--- src/rtl/ccff_loader_pkg.sv ---
`timescale 1ns/1ps
`default_nettype none
// ============================================================================
// Module      : ccff_loader_pkg
// Description : Shared types and constant helpers for the configuration-chain
//               bitstream loader (state encoding, counter widths, words per
//               chain pass).
// Revision    : 1.0 - initial release
// ============================================================================
package ccff_loader_pkg;

    // Loader FSM states. VERIFY is only reachable when the read-back
    // check is compiled in.
    typedef enum logic [1:0] {
        ST_IDLE   = 2'd0,
        ST_SHIFT  = 2'd1,
        ST_VERIFY = 2'd2,
        ST_DONE   = 2'd3
    } ccff_state_e;

    // Host words needed to cover the whole chain once.
    function automatic int words_per_pass(input int chain_len, input int word_w);
        return (chain_len + word_w - 1) / word_w;
    endfunction

    // Phase counter must be able to hold the value chain_len itself.
    function automatic int cnt_width(input int chain_len);
        return $clog2(chain_len + 1);
    endfunction

    // Bit index into one host word; at least one bit wide so a 1-bit word
    // still has a legal index register.
    function automatic int idx_width(input int word_w);
        return (word_w > 1) ? $clog2(word_w) : 1;
    endfunction

endpackage : ccff_loader_pkg
`default_nettype wire

--- src/rtl/ccff_loader_serializer.sv ---
`timescale 1ns/1ps
`default_nettype none
// ============================================================================
// Module      : ccff_loader_serializer
// Description : One-word buffer that turns host words into a serial bit
//               stream, LSB first, with a registered head bit and a
//               registered shift enable for the chain clock gate.
// Ports       : clk, rst_n         - programming clock, async active-low reset
//               i_enable           - a phase is running and still needs bits
//               i_phase_last       - the bit issued this cycle ends the phase
//               i_bs_data/valid    - host word stream
//               o_bs_ready         - host word accepted this cycle
//               o_issue            - a bit is issued this cycle
//               o_ccff_head        - registered serial data to the chain
//               o_shift_en         - registered chain clock enable
// Revision    : 1.0 - initial release
// ============================================================================
module ccff_loader_serializer
    import ccff_loader_pkg::*;
#(
    parameter int WORD_W = 8,
    parameter int IDX_W  = idx_width(WORD_W)
) (
    input  logic              clk,
    input  logic              rst_n,
    input  logic              i_enable,
    input  logic              i_phase_last,
    input  logic [WORD_W-1:0] i_bs_data,
    input  logic              i_bs_valid,
    output logic              o_bs_ready,
    output logic              o_issue,
    output logic              o_ccff_head,
    output logic              o_shift_en
);

    localparam logic [IDX_W-1:0] c_idx_last = IDX_W'(WORD_W - 1);

    logic [WORD_W-1:0] r_buf;
    logic [IDX_W-1:0]  r_idx;
    logic              r_full;
    logic              r_ccff_head;
    logic              r_shift_en;

    logic w_last_bit;
    logic w_word_done;
    logic w_xfer;

    assign w_last_bit = (r_idx == c_idx_last);
    assign o_issue    = i_enable & r_full;

    // The buffer empties after the word's top bit or after the phase's final
    // bit; in the latter case any higher bits of the word are dropped.
    assign w_word_done = o_issue & (w_last_bit | i_phase_last);

    // Refill in the same cycle the last bit leaves, so consecutive words
    // stream without a bubble. No refill on the phase's final bit: that word
    // would belong to the next phase or the next load.
    assign o_bs_ready = i_enable & (~r_full | (o_issue & w_last_bit & ~i_phase_last));
    assign w_xfer     = i_bs_valid & o_bs_ready;

    always_ff @(posedge clk or negedge rst_n) begin
        if (!rst_n) begin
            r_buf  <= '0;
            r_idx  <= '0;
            r_full <= 1'b0;
        end else if (!i_enable) begin
            // Phase over, aborted or idle: discard whatever is left.
            r_idx  <= '0;
            r_full <= 1'b0;
        end else if (w_xfer) begin
            r_buf  <= i_bs_data;
            r_idx  <= '0;
            r_full <= 1'b1;
        end else if (w_word_done) begin
            r_idx  <= '0;
            r_full <= 1'b0;
        end else if (o_issue) begin
            r_idx  <= r_idx + IDX_W'(1);
        end
    end

    always_ff @(posedge clk or negedge rst_n) begin
        if (!rst_n) begin
            r_ccff_head <= 1'b0;
            r_shift_en  <= 1'b0;
        end else begin
            r_shift_en <= o_issue;
            if (o_issue) begin
                r_ccff_head <= r_buf[r_idx];
            end
        end
    end

    assign o_ccff_head = r_ccff_head;
    assign o_shift_en  = r_shift_en;

endmodule : ccff_loader_serializer
`default_nettype wire

--- src/rtl/ccff_chain_loader.sv ---
`timescale 1ns/1ps
`default_nettype none
// ============================================================================
// Module      : ccff_chain_loader
// Description : Configuration-chain bitstream writer. Accepts host words on a
//               valid/ready stream and shifts CHAIN_LEN bits, LSB first, into
//               the chain head, gating prog_clk through shift_en. With the
//               macro CCFF_LOADER_VERIFY_EN defined, a second pass of the same
//               bitstream is shifted in while the chain tail is compared
//               against the head; any difference sets the sticky err flag.
// Ports       : prog_clk, prog_reset_n   - clock, async active-low reset
//               start, abort             - begin a load / return to idle
//               bs_data, bs_valid,
//               bs_ready                 - host word stream
//               ccff_head, shift_en      - chain data and clock enable
//               ccff_tail                - chain read-back (verify only)
//               busy, done, err          - status
// Revision    : 1.0 - initial release
// ============================================================================
module ccff_chain_loader
    import ccff_loader_pkg::*;
#(
    parameter int CHAIN_LEN = 18,
    parameter int WORD_W    = 8
) (
    input  logic              prog_clk,
    input  logic              prog_reset_n,
    input  logic              start,
    input  logic              abort,
    input  logic [WORD_W-1:0] bs_data,
    input  logic              bs_valid,
    output logic              bs_ready,
    output logic              ccff_head,
    output logic              shift_en,
    input  logic              ccff_tail,
    output logic              busy,
    output logic              done,
    output logic              err
);

    localparam int c_cnt_w = cnt_width(CHAIN_LEN);
    localparam int c_idx_w = idx_width(WORD_W);
    localparam logic [c_cnt_w-1:0] c_chain_len  = c_cnt_w'(CHAIN_LEN);
    localparam logic [c_cnt_w-1:0] c_chain_last = c_cnt_w'(CHAIN_LEN - 1);

    ccff_state_e        r_state;
    ccff_state_e        w_state_next;
    logic [c_cnt_w-1:0] r_cnt;

    logic w_active;
    logic w_phase_full;
    logic w_phase_last;
    logic w_enable;
    logic w_phase_entry;
    logic w_issue;

    assign w_active     = (r_state == ST_SHIFT) || (r_state == ST_VERIFY);
    assign w_phase_full = (r_cnt == c_chain_len);
    assign w_phase_last = (r_cnt == c_chain_last);
    // Abort also blocks issue, so shift_en is low from the following cycle.
    assign w_enable     = w_active & ~abort & ~w_phase_full;

    // ------------------------------------------------------------------
    // FSM
    // ------------------------------------------------------------------
    always_ff @(posedge prog_clk or negedge prog_reset_n) begin
        if (!prog_reset_n) begin
            r_state <= ST_IDLE;
        end else begin
            r_state <= w_state_next;
        end
    end

    always_comb begin
        w_state_next = r_state;
        case (r_state)
            ST_IDLE: begin
                if (start) begin
                    w_state_next = ST_SHIFT;
                end
            end
            ST_SHIFT: begin
                if (w_phase_full) begin
`ifdef CCFF_LOADER_VERIFY_EN
                    w_state_next = ST_VERIFY;
`else
                    w_state_next = ST_DONE;
`endif
                end
            end
            ST_VERIFY: begin
                if (w_phase_full) begin
                    w_state_next = ST_DONE;
                end
            end
            ST_DONE: begin
                w_state_next = ST_IDLE;
            end
            default: begin
                w_state_next = ST_IDLE;
            end
        endcase
        if (abort) begin
            w_state_next = ST_IDLE;
        end
    end

    // ------------------------------------------------------------------
    // Phase bit counter: restarts on entry to each shifting phase.
    // ------------------------------------------------------------------
    assign w_phase_entry = (w_state_next != r_state) &&
                           ((w_state_next == ST_SHIFT) || (w_state_next == ST_VERIFY));

    always_ff @(posedge prog_clk or negedge prog_reset_n) begin
        if (!prog_reset_n) begin
            r_cnt <= '0;
        end else if (w_phase_entry || !w_active) begin
            r_cnt <= '0;
        end else if (w_issue) begin
            r_cnt <= r_cnt + c_cnt_w'(1);
        end
    end

    // ------------------------------------------------------------------
    // Word buffer and bit issue
    // ------------------------------------------------------------------
    ccff_loader_serializer #(
        .WORD_W (WORD_W),
        .IDX_W  (c_idx_w)
    ) u_serializer (
        .clk          (prog_clk),
        .rst_n        (prog_reset_n),
        .i_enable     (w_enable),
        .i_phase_last (w_phase_last),
        .i_bs_data    (bs_data),
        .i_bs_valid   (bs_valid),
        .o_bs_ready   (bs_ready),
        .o_issue      (w_issue),
        .o_ccff_head  (ccff_head),
        .o_shift_en   (shift_en)
    );

    // ------------------------------------------------------------------
    // Read-back check
    // ------------------------------------------------------------------
`ifdef CCFF_LOADER_VERIFY_EN
    logic r_err;

    // During the second pass the chain already holds the first pass, so the
    // tail presents the same bit index the head is presenting.
    always_ff @(posedge prog_clk or negedge prog_reset_n) begin
        if (!prog_reset_n) begin
            r_err <= 1'b0;
        end else if ((r_state == ST_IDLE) && start && !abort) begin
            r_err <= 1'b0;
        end else if ((r_state == ST_VERIFY) && shift_en && (ccff_head != ccff_tail)) begin
            r_err <= 1'b1;
        end
    end

    assign err = r_err;
`else
    logic w_unused_tail;
    assign w_unused_tail = ccff_tail;
    assign err           = 1'b0;
`endif

    assign busy = (r_state != ST_IDLE);
    assign done = (r_state == ST_DONE);

endmodule : ccff_chain_loader
`default_nettype wire

--- config.mk ---
export PLATFORM = asap7
export DESIGN_NAME = ccff_chain_loader
export DESIGN_NICKNAME = d
export VERILOG_FILES = /design/src/rtl/ccff_loader_pkg.sv /design/src/rtl/ccff_loader_serializer.sv /design/src/rtl/ccff_chain_loader.sv
export SDC_FILE = /design/constraint.sdc
export NUM_CORES = 1
export LEC_CHECK = 0
export BUFFER_PORTS_ARGS = -buffer_cell BUFx3_ASAP7_75t_R
export CORE_ASPECT_RATIO = 1.5
export CORE_MARGIN = 2
export CORE_UTILIZATION = 30
export CORNER = BC
export DETAILED_ROUTE_END_ITERATION = 16
export PLACE_DENSITY = 0.55
export SKIP_CTS_REPAIR_TIMING = 1
export SLEW_MARGIN = 20
export SYNTH_ARGS = -nofsm -noshare
export SYNTH_HDL_FRONTEND = slang
export SYNTH_HIERARCHICAL = 1
export SYNTH_MINIMUM_KEEP_SIZE = 0
export SYNTH_SLANG_ARGS = --single-unit
--- constraint.sdc ---
# times in ps, capacitances in fF
create_clock -name prog_clk -period 530 [get_ports prog_clk]
set_input_delay 79.5 -clock prog_clk [delete_from_list [all_inputs] [get_ports prog_clk]]
set_output_delay 79.5 -clock prog_clk [all_outputs]
set_load 1 [all_outputs]
--- asap7_excerpts/config.mk ---
# Some lines of asap7/config.mk
# A value set with ?= is a default, which the design's own settings replace.
export DONT_USE_CELLS          = *x1p*_ASAP7* *xp*_ASAP7*
export DONT_USE_CELLS          += SDF* ICG*
export IO_PLACER_H             ?= M4
export IO_PLACER_V             ?= M5
export MIN_ROUTING_LAYER       ?= M2
export MIN_CLK_ROUTING_LAYER   ?= M4
export MAX_ROUTING_LAYER       ?= M7
--- asap7_excerpts/tech.lef ---
# Some lines of asap7/lef/asap7_tech_1x_201209.lef
LAYER M2
  TYPE ROUTING ;
  DIRECTION HORIZONTAL ;
  WIDTH 0.018 ;
  PITCH 0.045 0.036 ;
END M2
LAYER M3
  TYPE ROUTING ;
  DIRECTION VERTICAL ;
  PITCH 0.036 ;
  WIDTH 0.018 ;
END M3
LAYER M4
  TYPE ROUTING ;
  DIRECTION HORIZONTAL ;
  PITCH 0.048 ;
  WIDTH 0.024 ;
END M4
LAYER M5
  TYPE ROUTING ;
  DIRECTION VERTICAL ;
  PITCH 0.048 ;
  WIDTH 0.024 ;
END M5
LAYER M6
  TYPE ROUTING ;
  DIRECTION HORIZONTAL ;
  PITCH 0.064 ;
  WIDTH 0.032 ;
END M6
LAYER M7
  TYPE ROUTING ;
  DIRECTION VERTICAL ;
  PITCH 0.064 ;
  WIDTH 0.032 ;
  TYPE ROUTING ;
  DIRECTION VERTICAL ;
END M7
# Some lines of asap7/lef/asap7sc7p5t_28_R_1x_220121a.lef
SITE asap7sc7p5t
  CLASS CORE ;
  SIZE 0.054 BY 0.270 ;
END asap7sc7p5t
--- asap7_excerpts/setRC.tcl ---
# Some lines of asap7/setRC.tcl
# kohm/um and fF/um, for estimates until the routed wires are extracted.
set_layer_rc -layer M2 -resistance 4.62311E-02 -capacitance 1.84542E-01
set_layer_rc -layer M3 -resistance 3.63251E-02 -capacitance 1.53955E-01
set_layer_rc -layer M4 -resistance 2.03083E-02 -capacitance 1.89434E-01
set_layer_rc -layer M5 -resistance 1.93005E-02 -capacitance 1.71593E-01
set_layer_rc -layer M6 -resistance 1.18619E-02 -capacitance 1.76146E-01
set_layer_rc -layer M7 -resistance 1.25311E-02 -capacitance 1.47030E-01
set_wire_rc -signal -resistance 3.23151E-02 -capacitance 1.73323E-01
set_wire_rc -clock -resistance 5.13971E-02 -capacitance 1.44549E-01
--- asap7_excerpts/cells.lib ---
/* An excerpt, not the whole library; the values are those that the flow read. It holds, for a
   selection of cell families, the type with the most instances after synthesis of run 1. Some cells
   of the worst setup path after layout of run 1 are included. Some of that path's arcs have their
   delay table, in full. The other tables are samples, cut to their first index points. All files
   have the units and conditions of the first. Everything else is left out. */
/* asap7/lib/NLDM/asap7sc7p5t_INVBUF_RVT_FF_nldm_220122.lib.gz */
library (asap7sc7p5t_INVBUF_RVT_FF_nldm_211120) {
  delay_model : table_lookup;
  capacitive_load_unit (1,ff);
  leakage_power_unit : "1pW";
  time_unit : "1ps";
  voltage_unit : "1V";
  nom_temperature : 0;
  nom_voltage : 0.77;
  operating_conditions (PVT_0P77V_0C) {
    process : 1;
    temperature : 0;
    voltage : 0.77;
  }
  lu_table_template (delay_template_7x7_x1) {
    variable_1 : input_net_transition;
    variable_2 : total_output_net_capacitance;
  }
  cell (INVx1_ASAP7_75t_R) {
    area : 0.04374;
    leakage_power () {
      value : 32.6162;
    }
    pin (Y) {
      direction : output;
      function : "!A";
      max_capacitance : 46.08;
      timing () {
        related_pin : "A";
        timing_sense : negative_unate;
        timing_type : combinational;
        cell_fall (delay_template_7x7_x1) {
          index_1 ("5, 10, 20, 40, 80, 160, 320");
          index_2 ("0.72, 1.44, 2.88, 5.76, 11.52, 23.04, 46.08");
          values ( \
            "4.69356, 6.37879, 9.72935, 16.3992, 29.7051, 56.2699, 109.458", \
            "5.91043, 7.93671, 11.3697, 17.9746, 31.2557, 57.8164, 110.967", \
            "7.4414, 10.1602, 14.3589, 21.2492, 34.4354, 61.0358, 114.182", \
            "9.35102, 13.0167, 18.6943, 27.2499, 40.9069, 67.4718, 120.526", \
            "11.6061, 16.525, 24.021, 35.6269, 53.035, 80.1167, 133.667", \
            "14.0438, 20.6049, 30.6629, 45.8437, 69.4384, 104.651, 159.314", \
            "15.9662, 24.7547, 38.2493, 58.9832, 90.5531, 137.12, 207.424" \
          );
        }
      }
    }
    pin (A) {
      direction : input;
      capacitance : 0.683716;
      rise_capacitance : 0.683678;
      fall_capacitance : 0.683716;
    }
  }
}
/* asap7/lib/NLDM/asap7sc7p5t_OA_RVT_FF_nldm_211120.lib.gz */
library (asap7sc7p5t_OA_RVT_FF_nldm_211120) {
  cell (OA21x2_ASAP7_75t_R) {
    area : 0.10206;
    leakage_power () {
      value : 118.393;
    }
    pin (Y) {
      direction : output;
      function : "(A1 * B) + (A2 * B)";
      max_capacitance : 92.16;
    }
    pin (A1) {
      direction : input;
      capacitance : 0.618357;
      rise_capacitance : 0.61012;
      fall_capacitance : 0.618357;
    }
    pin (A2) {
      direction : input;
      capacitance : 0.64849;
      rise_capacitance : 0.64849;
      fall_capacitance : 0.648421;
    }
    pin (B) {
      direction : input;
      capacitance : 0.636321;
      rise_capacitance : 0.636321;
      fall_capacitance : 0.629252;
    }
  }
}
/* asap7/lib/NLDM/asap7sc7p5t_SIMPLE_RVT_FF_nldm_211120.lib.gz */
library (asap7sc7p5t_SIMPLE_RVT_FF_nldm_250407) {
  power_lut_template (power_template_7x7) {
    variable_1 : input_transition_time;
    variable_2 : total_output_net_capacitance;
  }
  cell (AND2x2_ASAP7_75t_R) {
    area : 0.08748;
    cell_leakage_power : 91.3895;
    leakage_power () {
      value : 91.3895;
    }
    pin (Y) {
      direction : output;
      function : "(A * B)";
      max_capacitance : 92.16;
    }
    pin (A) {
      direction : input;
      capacitance : 0.565527;
      rise_capacitance : 0.565527;
      fall_capacitance : 0.554236;
    }
    pin (B) {
      direction : input;
      capacitance : 0.577011;
      rise_capacitance : 0.576139;
      fall_capacitance : 0.577011;
    }
  }
  cell (NAND2x1_ASAP7_75t_R) {
    area : 0.08748;
    cell_leakage_power : 73.0228;
    leakage_power () {
      value : 73.0228;
    }
    pin (Y) {
      direction : output;
      function : "(!A) + (!B)";
      max_capacitance : 46.08;
      internal_power () {
        related_pin : "B";
        rise_power (power_template_7x7) {
          index_1 ("5, 10, 20");
          index_2 ("0.72, 1.44");
          values ( \
            "0.258992, 0.283162", \
            "0.236216, 0.257186", \
            "0.228164, 0.240709" \
          );
        }
      }
    }
    pin (A) {
      direction : input;
      capacitance : 1.07898;
      rise_capacitance : 1.07898;
      fall_capacitance : 1.04531;
    }
    pin (B) {
      direction : input;
      capacitance : 1.08055;
      rise_capacitance : 1.07894;
      fall_capacitance : 1.08055;
    }
  }
}
/* asap7/lib/NLDM/asap7sc7p5t_SEQ_RVT_FF_nldm_220123.lib */
library (asap7sc7p5t_SEQ_RVT_FF_nldm_220123) {
  lu_table_template (delay_template_7x7) {
    variable_1 : input_net_transition;
    variable_2 : total_output_net_capacitance;
  }
  power_lut_template (passive_power_template_7x1) {
    variable_1 : input_transition_time;
  }
  cell (DFFASRHQNx1_ASAP7_75t_R) {
    area : 0.37908;
    leakage_power () {
      value : 190.671;
    }
    pin (QN) {
      direction : output;
      function : "IQN";
      max_capacitance : 46.08;
      timing () {
        related_pin : "CLK";
        timing_sense : non_unate;
        timing_type : rising_edge;
        cell_fall (delay_template_7x7) {
          index_1 ("5, 10, 20, 40, 80, 160, 320");
          index_2 ("0.72, 1.44, 2.88, 5.76, 11.52, 23.04, 46.08");
          values ( \
            "36.5224, 40.4407, 46.7566, 56.3899, 71.9257, 99.6584, 153.253", \
            "38.0546, 41.9779, 48.2945, 57.9249, 73.4601, 101.169, 154.744", \
            "40.8568, 44.7739, 51.0991, 60.73, 76.2625, 103.966, 157.508", \
            "45.0069, 48.9207, 55.2367, 64.8754, 80.4174, 108.155, 161.747", \
            "50.5199, 54.4289, 60.7485, 70.3828, 85.9414, 113.695, 167.257", \
            "57.7569, 61.6462, 67.9493, 77.5765, 93.1119, 120.851, 174.49", \
            "66.8251, 70.6945, 76.9778, 86.5942, 102.135, 129.85, 183.41" \
          );
        }
      }
    }
    pin (CLK) {
      direction : input;
      capacitance : 0.503152;
      rise_capacitance : 0.503152;
      fall_capacitance : 0.502958;
      internal_power () {
        when : "(!D * !RESETN * !SETN * !QN)";
        rise_power (passive_power_template_7x1) {
          index_1 ("5, 10");
          values ( \
            "0.3345, 0.32966" \
          );
        }
      }
    }
    pin (D) {
      direction : input;
      capacitance : 0.623429;
      rise_capacitance : 0.623429;
      fall_capacitance : 0.620511;
    }
    pin (RESETN) {
      direction : input;
      capacitance : 0.802909;
      rise_capacitance : 0.802909;
      fall_capacitance : 0.800303;
    }
    pin (SETN) {
      direction : input;
      capacitance : 1.16446;
      rise_capacitance : 1.16211;
      fall_capacitance : 1.16446;
    }
    ff (IQN,IQNN) {
      clear : "!SETN";
      clocked_on : "CLK";
      next_state : "!D";
      preset : "!RESETN";
    }
  }
}
# Cells and area after synthesis of run 1, for the excerpt's cell types
[synth_cells_by_type] lib_cell="DFFASRHQNx1" n=21 total_area_um2=7.961
[synth_cells_by_type] lib_cell="INVx1" n=15 total_area_um2=0.656
[synth_cells_by_type] lib_cell="NAND2x1" n=14 total_area_um2=1.225
[synth_cells_by_type] lib_cell="OA21x2" n=9 total_area_um2=0.919
[synth_cells_by_type] lib_cell="AND2x2" n=9 total_area_um2=0.787
[synth_cells_by_type] lib_cell="types not in the excerpt (25)" n=54 total_area_um2=6.138
[synth_cells_by_type] lib_cell="all cells" n=122 total_area_um2=17.686

# Cell delays on the worst setup path of the routed design of run 1
# With extracted wires. A load is pins plus wire; the timer also models wire resistance, so a delay can differ from the table's value at that load.
[layout_launch] path_type="register to output" launch_clock_arrival_ps=34.0
[layout_arcs] lib_cell="DFFASRHQNx1" arc="CLK to QN" edges="rise to fall" wire_delay_in_ps=0.0 in_slew_ps=25.1 output_load_fF=6.09 cell_delay_ps=62.3
[layout_arcs] lib_cell="XOR2x2" arc="A to Y" edges="fall to rise" wire_delay_in_ps=0.7 in_slew_ps=43.4 output_load_fF=4.33 cell_delay_ps=36.4
[layout_arcs] lib_cell="AND3x1" arc="C to Y" edges="rise to rise" wire_delay_in_ps=0.8 in_slew_ps=18.8 output_load_fF=5.58 cell_delay_ps=33.1
[layout_arcs] lib_cell="INVx1" arc="A to Y" edges="rise to fall" wire_delay_in_ps=0.5 in_slew_ps=38.1 output_load_fF=2.21 cell_delay_ps=15.6
[layout_arcs] lib_cell="AOI21x1" arc="B to Y" edges="fall to rise" wire_delay_in_ps=0.2 in_slew_ps=20.1 output_load_fF=0.84 cell_delay_ps=11.9
[layout_arcs] lib_cell="BUFx3" arc="A to Y" edges="rise to rise" wire_delay_in_ps=0.0 in_slew_ps=13.7 output_load_fF=1.30 cell_delay_ps=13.9
[layout_capture] arrival_time_ps=209.7 t_required_ps=450.5 path_slack_ps=240.8

==> results of run 1 <==
cells in the mapped netlist (all sizes together) (3+ instances only):
cell       count  area share
OR4            3       0.017
AO21           8       0.040
NAND2         15       0.077
INV           18       0.047
AND3           3       0.015
DFFASRHQN     21        0.45
OR3            4       0.020
OA21           9       0.052
BUF            7       0.063
AND2           9       0.045
XNOR2          4       0.036
final cells by class:
cell class / count / area share
clock buffers: 4 / 0.0138
inverters: 18 / 0.0393
tie cells: 22 / 0.0455
repair buffers: 17 / 0.0703
flip-flops and latches: 21 / 0.376
well taps: 68 / 0.0937
multi-input cells: 73 / 0.361
kinds of logic (layout without fill, tap and decap cells):
group                     Yosys count  count (layout)  share of synthesized area
xor gates and xnor gates            5               5                     0.0453
and+or+nand+nor                    43              43                      0.232
buffers and inverters              25              39                      0.110
other                               3              22                    0.00742
AOI/OAI and AO/OA                  25              25                      0.155
DFF                                21              21                      0.450
registers in the layout, indices dropped and copies added, names as in the netlist:
register	cells
u_serializer/o_ccff_head	1
u_serializer/o_shift_en	1
r_state	2
u_serializer/r_full	1
u_serializer/r_buf	8
r_cnt	5
u_serializer/r_idx	3
path summary, 6_finish.rpt:
| path | startpoint | end |
|---|---|---|
| max | r_state[0] | bs_ready |
| max reg2reg | r_state[0] | u_serializer/r_buf[0] |
| min in group prog_clk | abort | r_state[1] |
| min | prog_reset_n | r_cnt[1] |
| min reg2reg | u_serializer/r_buf[0] | u_serializer/r_buf[0] |
| max in group asynchronous | prog_reset_n | u_serializer/r_idx[0] |
metrics by stage:
| stage | hold slack, ps | area (µm²) | setup WS (ps) |
|---|---|---|---|
| after global placement | 47.2 | 20.9 | 276 |
| after detailed placement | 47.4 | 20.9 | 275 |
| after CTS | 44.4 | 21.2 | 240 |
| after floorplan | 45.7 | 18.5 | 298 |
| after global routing | 41.6 | 21.2 | 233 |
| final | 43.3 | 21.2 | 241 |
power groups by stage:
stage	sequential (mW)	combinational (mW)	clock (mW)
after global placement	0.0583	0.0319	0
after floorplan	0.0573	0.0267	0
final	0.0569	0.0319	0.0280
after global routing	0.0573	0.0336	0.0304
after detailed placement	0.0584	0.0322	0
after CTS	0.0570	0.0323	0.0286
metal layers:
metal | up-vias | share of wire | track usage
M1 | 435 | - | -
M2 | 578 | 0.37 | 0.0520
M3 | 27 | 0.49 | 0.0555
M4 | 11 | 0.051 | 0.00887
M5 | 0 | 0.078 | 0.0205
M6 | 0 | 0 | 0
M7 | - | 0 | 0
==> run summary, run 1 <==
Root Buffer - BUFx2
Die Ht - 13.4 µm
Ys flop type - DFFASRHQNx1
Post-synthesis cell area - 17.7 µm²
Via count - 1051
RSZ-0062 raised after global routing - false
Layout Cells excl Fill - 223
Crit path cell chain - XOR2x2, AND3x1, INVx1, AOI21x1, BUFx3
Die Wd - 10.3 µm
Max-cap check violation count - 0
Number of diodes - 0
Sequential area share after synthesis - 0.450
Maximum vdd ir drop - 971 µV
# rows - 34
Largest net degree at the start of global routing - 22
Util after Layout - 0.371
Routability cong. - 0.482
Async SR Flop Fraction - 1.00
CTS tree - done
Synth warnings - 33
WP depth - 5
Post-route DRC - 0
Area Overhead vs Synth - 19.6%
Htree depth - 1
WP data required - 451 ps
Rel. slew slack - 0.629
DRT M2 WL - 110 µm
Storage element area - 7.96 µm²
FF-to-FF setup slack - 275 ps
Final Cycle Share - 0.546
Post-DP HPWL - 238 µm
Part of the power in registers - 0.487
Max Clk Rate - 3460 MHz
Delay-heaviest family, CP - flip-flops
Post-layout minimum cycle time - 289 ps
Placed cells - 219
Hold Vio Cnt, Final - 0
Initial drt markers - 22
Routed vias/inst - 4.71
Skew final - 2.50 ps
Pwr Total - 0.117 mW
Detail Route Antenna Nets - 0
Clock-pin slew on the worst setup and hold paths - 25 ps
Wirelength, routed - 295 µm
Status - completed
WL per Instance - 1.32 µm
Max-slew violations - 0
Total Neg Setup Slack - 0 ps
Most frequent cells in the layout - 21 x DFFASRHQNx1, 21 x TIEHIx1, 17 x BUFx3, 15 x INVx1, 14 x NAND2x1
Pint - 0.0810 mW
Worst r2r path cells - 6
Critical path arrival - 210 ps
Multi-input logic area - 7.64 µm²
Net switching power - 0.0357 mW
Fraction of layout cells with a size suffix above 1 - 0.329
First-pass GRT wire length - 498 µm
Clock power frac - 0.240
Synth unique cells - 30
# IOs - 20
Fill count - 303
Sw Ratio - 0.306
M4 wire len - 15 µm
Clock sink count - 21
Worst-Margin Slew - 119 ps
Grt ovf - 0
Max incr delay on CP - 62 ps
Core area - 57.0 µm²
GRT Total Usage - 0.0279
Critical Path End Type - output pin
Avg Cell Area, Syn - 0.145 µm²
Post-synthesis register bit count - 21
Kind of critical path - flip-flop to output pin
Final net count - 170
P per Cell Area - 5520 nW/µm²
Starting Density - 0.310
Comb pwr share - 0.273
Finish-stage setup viols - 0
Drt first pass iters - 3
Full die area - 138 µm²
CP max FO - 6
Critical path's slowest cell - DFFASRHQNx1
Startpoint Class - flip-flop
Vias in the first global route - 1075
Worst min-delay path class - input port to async pin
DR WL M3 - 145 µm
Worst path bufs/invs - 2
Mapped Cells - 122
CTS Buf Count - 3
P_leak - 9.69 nW
Clk Latency, worst-skew pair - 34 ps
Max Buffers Root-to-Sink - 2
PortBufs - 17
No activity file was read; power rests on OpenSTA's default activity.
==> run 2: changes to the inputs <==
--- a/config.mk
+++ b/config.mk
@@ -5,6 +5,7 @@
 export SDC_FILE = /design/constraint.sdc
 export NUM_CORES = 1
 export LEC_CHECK = 0
+export ABC_AREA = 1
 export BUFFER_PORTS_ARGS = -buffer_cell BUFx3_ASAP7_75t_R
 export CORE_ASPECT_RATIO = 1.5
 export CORE_MARGIN = 2
==> constraint.sdc (replaced) <==
# times in ps, capacitances in fF
create_clock -name prog_clk -period 270 [get_ports prog_clk]
set_input_delay 40.5 -clock prog_clk [delete_from_list [all_inputs] [get_ports prog_clk]]
set_output_delay 40.5 -clock prog_clk [all_outputs]
set_load 1 [all_outputs]
==> run 2 against run 1 <==
  * Worst hold slack worse by 40 ps
  * Critical path depth up 1
  * Via count up 13%
  * Sequential cell count unchanged
  * Power up 97%
  * Non-clock buffer count up 7
  * Area after synthesis up 11%
  * Clock power up 100%
  * Count of clock-buffer cells in the layout unchanged
==> run summary, run 2 <==
Max-slew violations - 0
Detail Route Antenna Nets - 0
Net switching power - 0.0822 mW
Rel. slew slack - 0.832
Final Cycle Share - 0.932
Maximum vdd ir drop - 1850 µV
Post-synth top cells - 21 x DFFASRHQNx1, 18 x INVx1, 15 x OAI21x1
Critical Path Sink - bs_ready
Root Buffer - BUFx2
Fin area - 24.1 µm²
Initial drt markers - 29
Worst r2r path cells - 8
Critical path arrival - 211 ps
Htree depth - 1
PortBufs - 17
Async SR Flop Fraction - 1.00
Via count - 1183
Max Buffers Root-to-Sink - 2
Count leader, synth - DFFASRHQNx1
Drt first pass iters - 2
Commonest non-fill, non-tap cell in the layout - BUFx3
Final net count - 188
Hold Vio Cnt, Final - 0
CTS tree - done
# rows - 36
Biggest regs - u_serializer/r_buf x8, r_cnt x5, u_serializer/r_idx x3
Avg Cell Area, Syn - 0.149 µm²
Synth warnings - 33
Clock power frac - 0.248
Core area - 63.5 µm²
FF-to-FF setup slack - 50 ps
WL per Instance - 1.38 µm
Util after Layout - 0.380
Full die area - 148 µm²
Cell taking the most area after synthesis - DFFASRHQNx1
Clk Latency, worst-skew pair - 35 ps
Hold slack final - 3.60 ps
Area Overhead vs Synth - 22.6%
Final worst setup slack - 18.2 ps
Top-area cell type share of the netlist area - 0.405
Sw Ratio - 0.357
Finish-stage setup viols - 0
Mapped Cells - 132
P_leak - 11.0 nW
Max reg flops - 8
P per Cell Area - 9540 nW/µm²
Critical Path End Type - output pin
Post-DP HPWL - 278 µm
WP data required - 230 ps
Max Clk Rate - 3970 MHz
Area contributors post-synth - DFFASRHQNx1 40%, OAI21x1 8.9%, NAND3x1 8.2%
Status - completed
Sequential area share after synthesis - 0.405
Total Neg Setup Slack - 0 ps
Worst-Margin Slew - 53.6 ps
Die Wd - 10.6 µm
Dpl cell area - 23.4 µm²
CP max FO - 5
Skew final - 2.71 ps
Wirelength, routed - 337 µm
Starting Density - 0.310
Crit path cell chain - INVx1, AND3x1, AOI21x1, NAND2x1, OAI21x1, BUFx3
Routed vias/inst - 4.83
GRT Total Usage - 0.0290
Max-cap check violation count - 0
Number of diodes - 0
First-pass GRT wire length - 556 µm
Most flops, register - u_serializer/r_buf
Worst min-delay path class - input port to async pin
# IOs - 20
Post-synthesis register bit count - 21
Synth unique cells - 26
Origin of the critical flop-to-flop path - r_state[0]
Post-route DRC - 0
Critical path's slowest cell - DFFASRHQNx1
Layout Cells excl Fill - 245
Die Ht - 13.9 µm
Startpoint Class - flip-flop
Ys flop type - DFFASRHQNx1
Routability cong. - 0.549
Kind of critical path - flip-flop to output pin
Largest net degree at the start of global routing - 22
Max incr delay on CP - 50 ps
Clock-pin slew on the worst setup and hold paths - 27 ps
Setup crit start - r_cnt[4]
Most frequent cells in the layout - 24 x BUFx3, 21 x DFFASRHQNx1, 21 x TIEHIx1, 18 x INVx1, 15 x OAI21x1
Comb pwr share - 0.260
Vias in the first global route - 1164
Worst R2R End - r_cnt[4]
Post-synthesis cell area - 19.7 µm²
RSZ-0062 raised after global routing - false
Pwr Total - 0.230 mW
Pre-CTS setup slack - 36.3 ps
Post-layout minimum cycle time - 252 ps
Pint - 0.148 mW
Clock sink count - 21
Grt ovf - 0
Fraction of layout cells with a size suffix above 1 - 0.254
Placed cells - 236
Part of the power in registers - 0.492
CTS Buf Count - 3
## run 2: changes by cell type after synthesis, sizes merged, moves of 4 or more
cell   delta
NAND3    +11
OAI21    +13
AOI21     +7
AND2      -4
OR3       -4
OA21      -8
NOR2     +10
## run 2: cells by family after synthesis
group	after synthesis	synth area share
XOR/XNOR	3	0.0259
buffers and inverters	24	0.0845
flip-flops	21	0.405
AND/OR/NAND/NOR	49	0.291
other	3	0.00667
AO/OA/AOI/OAI	32	0.188
## run 2: per-layer routing
| metal | GRT usage | up-vias | routed length, µm |
|---|---|---|---|
| M1 | - | 473 | - |
| M2 | 0.0580 | 661 | 131 |
| M3 | 0.0608 | 40 | 173 |
| M4 | 0.0143 | 9 | 25 |
| M5 | 0.00770 | 0 | 6 |
| M6 | 0 | 0 | 0 |
| M7 | 0 | - | 0 |
## run 2: critical path: cells and delay by family (launching register included)
family / cells / cell delay, ps
buf+inv: 2 / 34
simple gates: 2 / 51
flops: 1 / 50
compound gates: 2 / 39
## run 2: layout make-up
| cell class | count | area [µm²] |
|---|---|---|
| fillers | 317 | 39.4 |
| multi-input cells | 84 | 9.91 |
| flip-flops and latches | 21 | 7.96 |
| repair buffers | 24 | 2.10 |
| well taps | 72 | 2.10 |
| tie cells | 22 | 0.962 |
| inverters | 18 | 0.787 |
| clock buffers | 4 | 0.292 |
## run 2: worst min path at each step
| stage | end | slack, ps |
|---|---|---|
| after floorplan | r_cnt[0] | 24 |
| after global placement | u_serializer/r_buf[0] | 38 |
| after detailed placement | u_serializer/r_buf[5] | 38 |
| after CTS | r_cnt[3] | 5 |
| after global routing | r_cnt[2] | 3 |
| final | r_cnt[2] | 4 |
## run 2: power by group through the flow
stage | Clock (mW) | Combinational (mW) | Sequential (mW)
3_5_place_dp | 0 | 0.0572 | 0.117
5_1_grt | 0.0610 | 0.0632 | 0.115
3_3_place_gp | 0 | 0.0564 | 0.116
6_report | 0.0571 | 0.0597 | 0.113
2_1_floorplan | 0 | 0.0449 | 0.114
4_1_cts | 0.0575 | 0.0573 | 0.114
==> run 3: changes to the inputs <==
--- a/config.mk
+++ b/config.mk
@@ -12,7 +12,7 @@
 export CORE_UTILIZATION = 30
 export CORNER = BC
 export DETAILED_ROUTE_END_ITERATION = 16
-export PLACE_DENSITY = 0.55
+export PLACE_DENSITY = 0.49
 export SKIP_CTS_REPAIR_TIMING = 1
 export SLEW_MARGIN = 20
 export SYNTH_ARGS = -nofsm -noshare
==> run 3 against run 2 <==
  * Sequential power about the same
  * Worst setup slack better by 0.58 ps
  * Fmax up 0.23%
  * Largest cell class unchanged
  * Largest power group unchanged
==> run summary, run 3 (synthesis results as in run 2) <==
Status - completed
Final net count - 187
Htree depth - 1
DR WL M3 - 178 µm
Finish-stage setup viols - 0
Clk Latency, worst-skew pair - 35 ps
PortBufs - 17
Routed vias/inst - 4.80
Worst min-delay path class - input port to async pin
Final Cycle Share - 0.930
Max incr delay on CP - 50 ps
Origin of the critical flop-to-flop path - r_cnt[4]
CTS Buf Count - 3
# IOs - 20
Max Buffers Root-to-Sink - 2
Max Clk Rate - 3980 MHz
Max-slew violations - 0
Net switching power - 0.0810 mW
Clock sink count - 21
P_leak - 10.9 nW
Critical path's slowest cell - DFFASRHQNx1
WP data required - 230 ps
Hold Vio Cnt, Final - 0
Critical path arrival - 211 ps
M4 wire len - 31 µm
M4 Track Usage GR - 0.0154
Initial drt markers - 21
RSZ-0062 raised after global routing - false
Sw Ratio - 0.355
Drt first pass iters - 3
Part of the power in registers - 0.494
# rows - 36
CP max FO - 6
M3 usage - 0.0663
Most flops, register - u_serializer/r_buf
Via count - 1170
Area Overhead vs Synth - 22.2%
Fin area - 24.0 µm²
Full die area - 148 µm²
Commonest non-fill, non-tap cell in the layout - BUFx3
Crit path cell chain - INVx1, AND3x1, AOI21x1, NAND2x1, OAI21x1, BUFx3
Dpl cell area - 23.5 µm²
Startpoint Class - flip-flop
Clock-pin slew on the worst setup and hold paths - 27 ps
Max reg flops - 8
Vias in the first global route - 1188
Starting Density - 0.310
Critical Path End Type - output pin
First-pass GRT wire length - 564 µm
WL per Instance - 1.34 µm
Comb pwr share - 0.259
Clock power frac - 0.247
Fraction of layout cells with a size suffix above 1 - 0.250
Detail Route Antenna Nets - 0
Largest net degree at the start of global routing - 22
Max-cap check violation count - 0
Wirelength, routed - 328 µm
Maximum vdd ir drop - 1810 µV
FF-to-FF setup slack - 52 ps
Number of diodes - 0
Worst R2R End - u_serializer/r_buf[2]
Routability cong. - 0.540
Core area - 63.5 µm²
Die Wd - 10.6 µm
P per Cell Area - 9510 nW/µm²
Total Neg Setup Slack - 0 ps
Rel. slew slack - 0.825
CTS tree - done
GRT Max-Usage Layer - M3
Die Ht - 13.9 µm
Root Buffer - BUFx2
Post-route DRC - 0
Post-DP HPWL - 284 µm
Most frequent cells in the layout - 23 x BUFx3, 21 x DFFASRHQNx1, 21 x TIEHIx1, 18 x INVx1, 15 x OAI21x1
Pint - 0.147 mW
DRT M2 WL - 112 µm
GRT Total Usage - 0.0295
Biggest regs - u_serializer/r_buf x8, r_cnt x5, u_serializer/r_idx x3
Worst r2r path cells - 8
M2 usage - 0.0514
Skew final - 2.65 ps
Kind of critical path - flip-flop to output pin
Post-layout minimum cycle time - 251 ps
Grt ovf - 0
Worst-Margin Slew - 56.1 ps
[run 3: cell count changes in the layout (fill, tap and decap cells not counted)]
cell   previous run  this run
BUFx3            24        23
[run 3: area by class of cell]
cell class              count  area [µm²]
clock buffers               4       0.292
repair buffers             23        2.01
fillers                   348        39.5
tie cells                  22       0.962
multi-input cells          84        9.91
well taps                  72        2.10
inverters                  18       0.787
flip-flops and latches     21        7.96
[run 3: critical path: cells and delay by family (launching register included)]
kind / cells / cell delay [ps]
AO/OA/AOI/OAI: 2 / 40
buffers and inverters: 2 / 34
AND/OR/NAND/NOR: 2 / 51
flip-flops: 1 / 50
[run 3: power groups by stage]
stage | registers [mW] | clock network [mW] | logic [mW]
2_1_floorplan | 0.114 | 0 | 0.0449
3_3_place_gp | 0.116 | 0 | 0.0579
3_5_place_dp | 0.116 | 0 | 0.0585
4_1_cts | 0.113 | 0.0572 | 0.0586
5_1_grt | 0.114 | 0.0600 | 0.0632
6_report | 0.113 | 0.0564 | 0.0592
[run 3: layer usage]
metal	vias to the layer above	part of all wire
M4	6	0.095
M3	40	0.54
M1	470	-
M6	0	0
M2	654	0.34
M5	0	0.018
M7	-	0
[run 3: how the worst max path moves through the flow]
| stage | start | endpoint | slack (ps) |
|---|---|---|---|
| 5_1_grt | r_cnt[4] | bs_ready | 8 |
| 2_1_floorplan | r_state[1] | r_cnt[4] | 60 |
| 4_1_cts | r_cnt[4] | bs_ready | 5 |
| 3_3_place_gp | r_cnt[4] | bs_ready | 50 |
| 3_5_place_dp | r_cnt[4] | bs_ready | 49 |
| 6_report | r_cnt[4] | bs_ready | 19 |
[run 3: stage by stage]
| stage | hold WS [ps] | util | setup WS, ps | std cells | total power [mW] |
|---|---|---|---|---|---|
| 2_1_floorplan | 23.6 | - | 59.9 | 151 | 0.159 |
| 3_3_place_gp | 37.3 | 0.370 | 49.5 | 237 | 0.173 |
| 3_5_place_dp | 37.8 | 0.370 | 49.1 | 237 | 0.174 |
| 4_1_cts | 5.33 | 0.374 | 5.48 | 241 | 0.229 |
| 5_1_grt | 1.26 | 0.378 | 7.84 | 244 | 0.237 |
| 6_report | 2.32 | 0.378 | 18.8 | 244 | 0.228 |
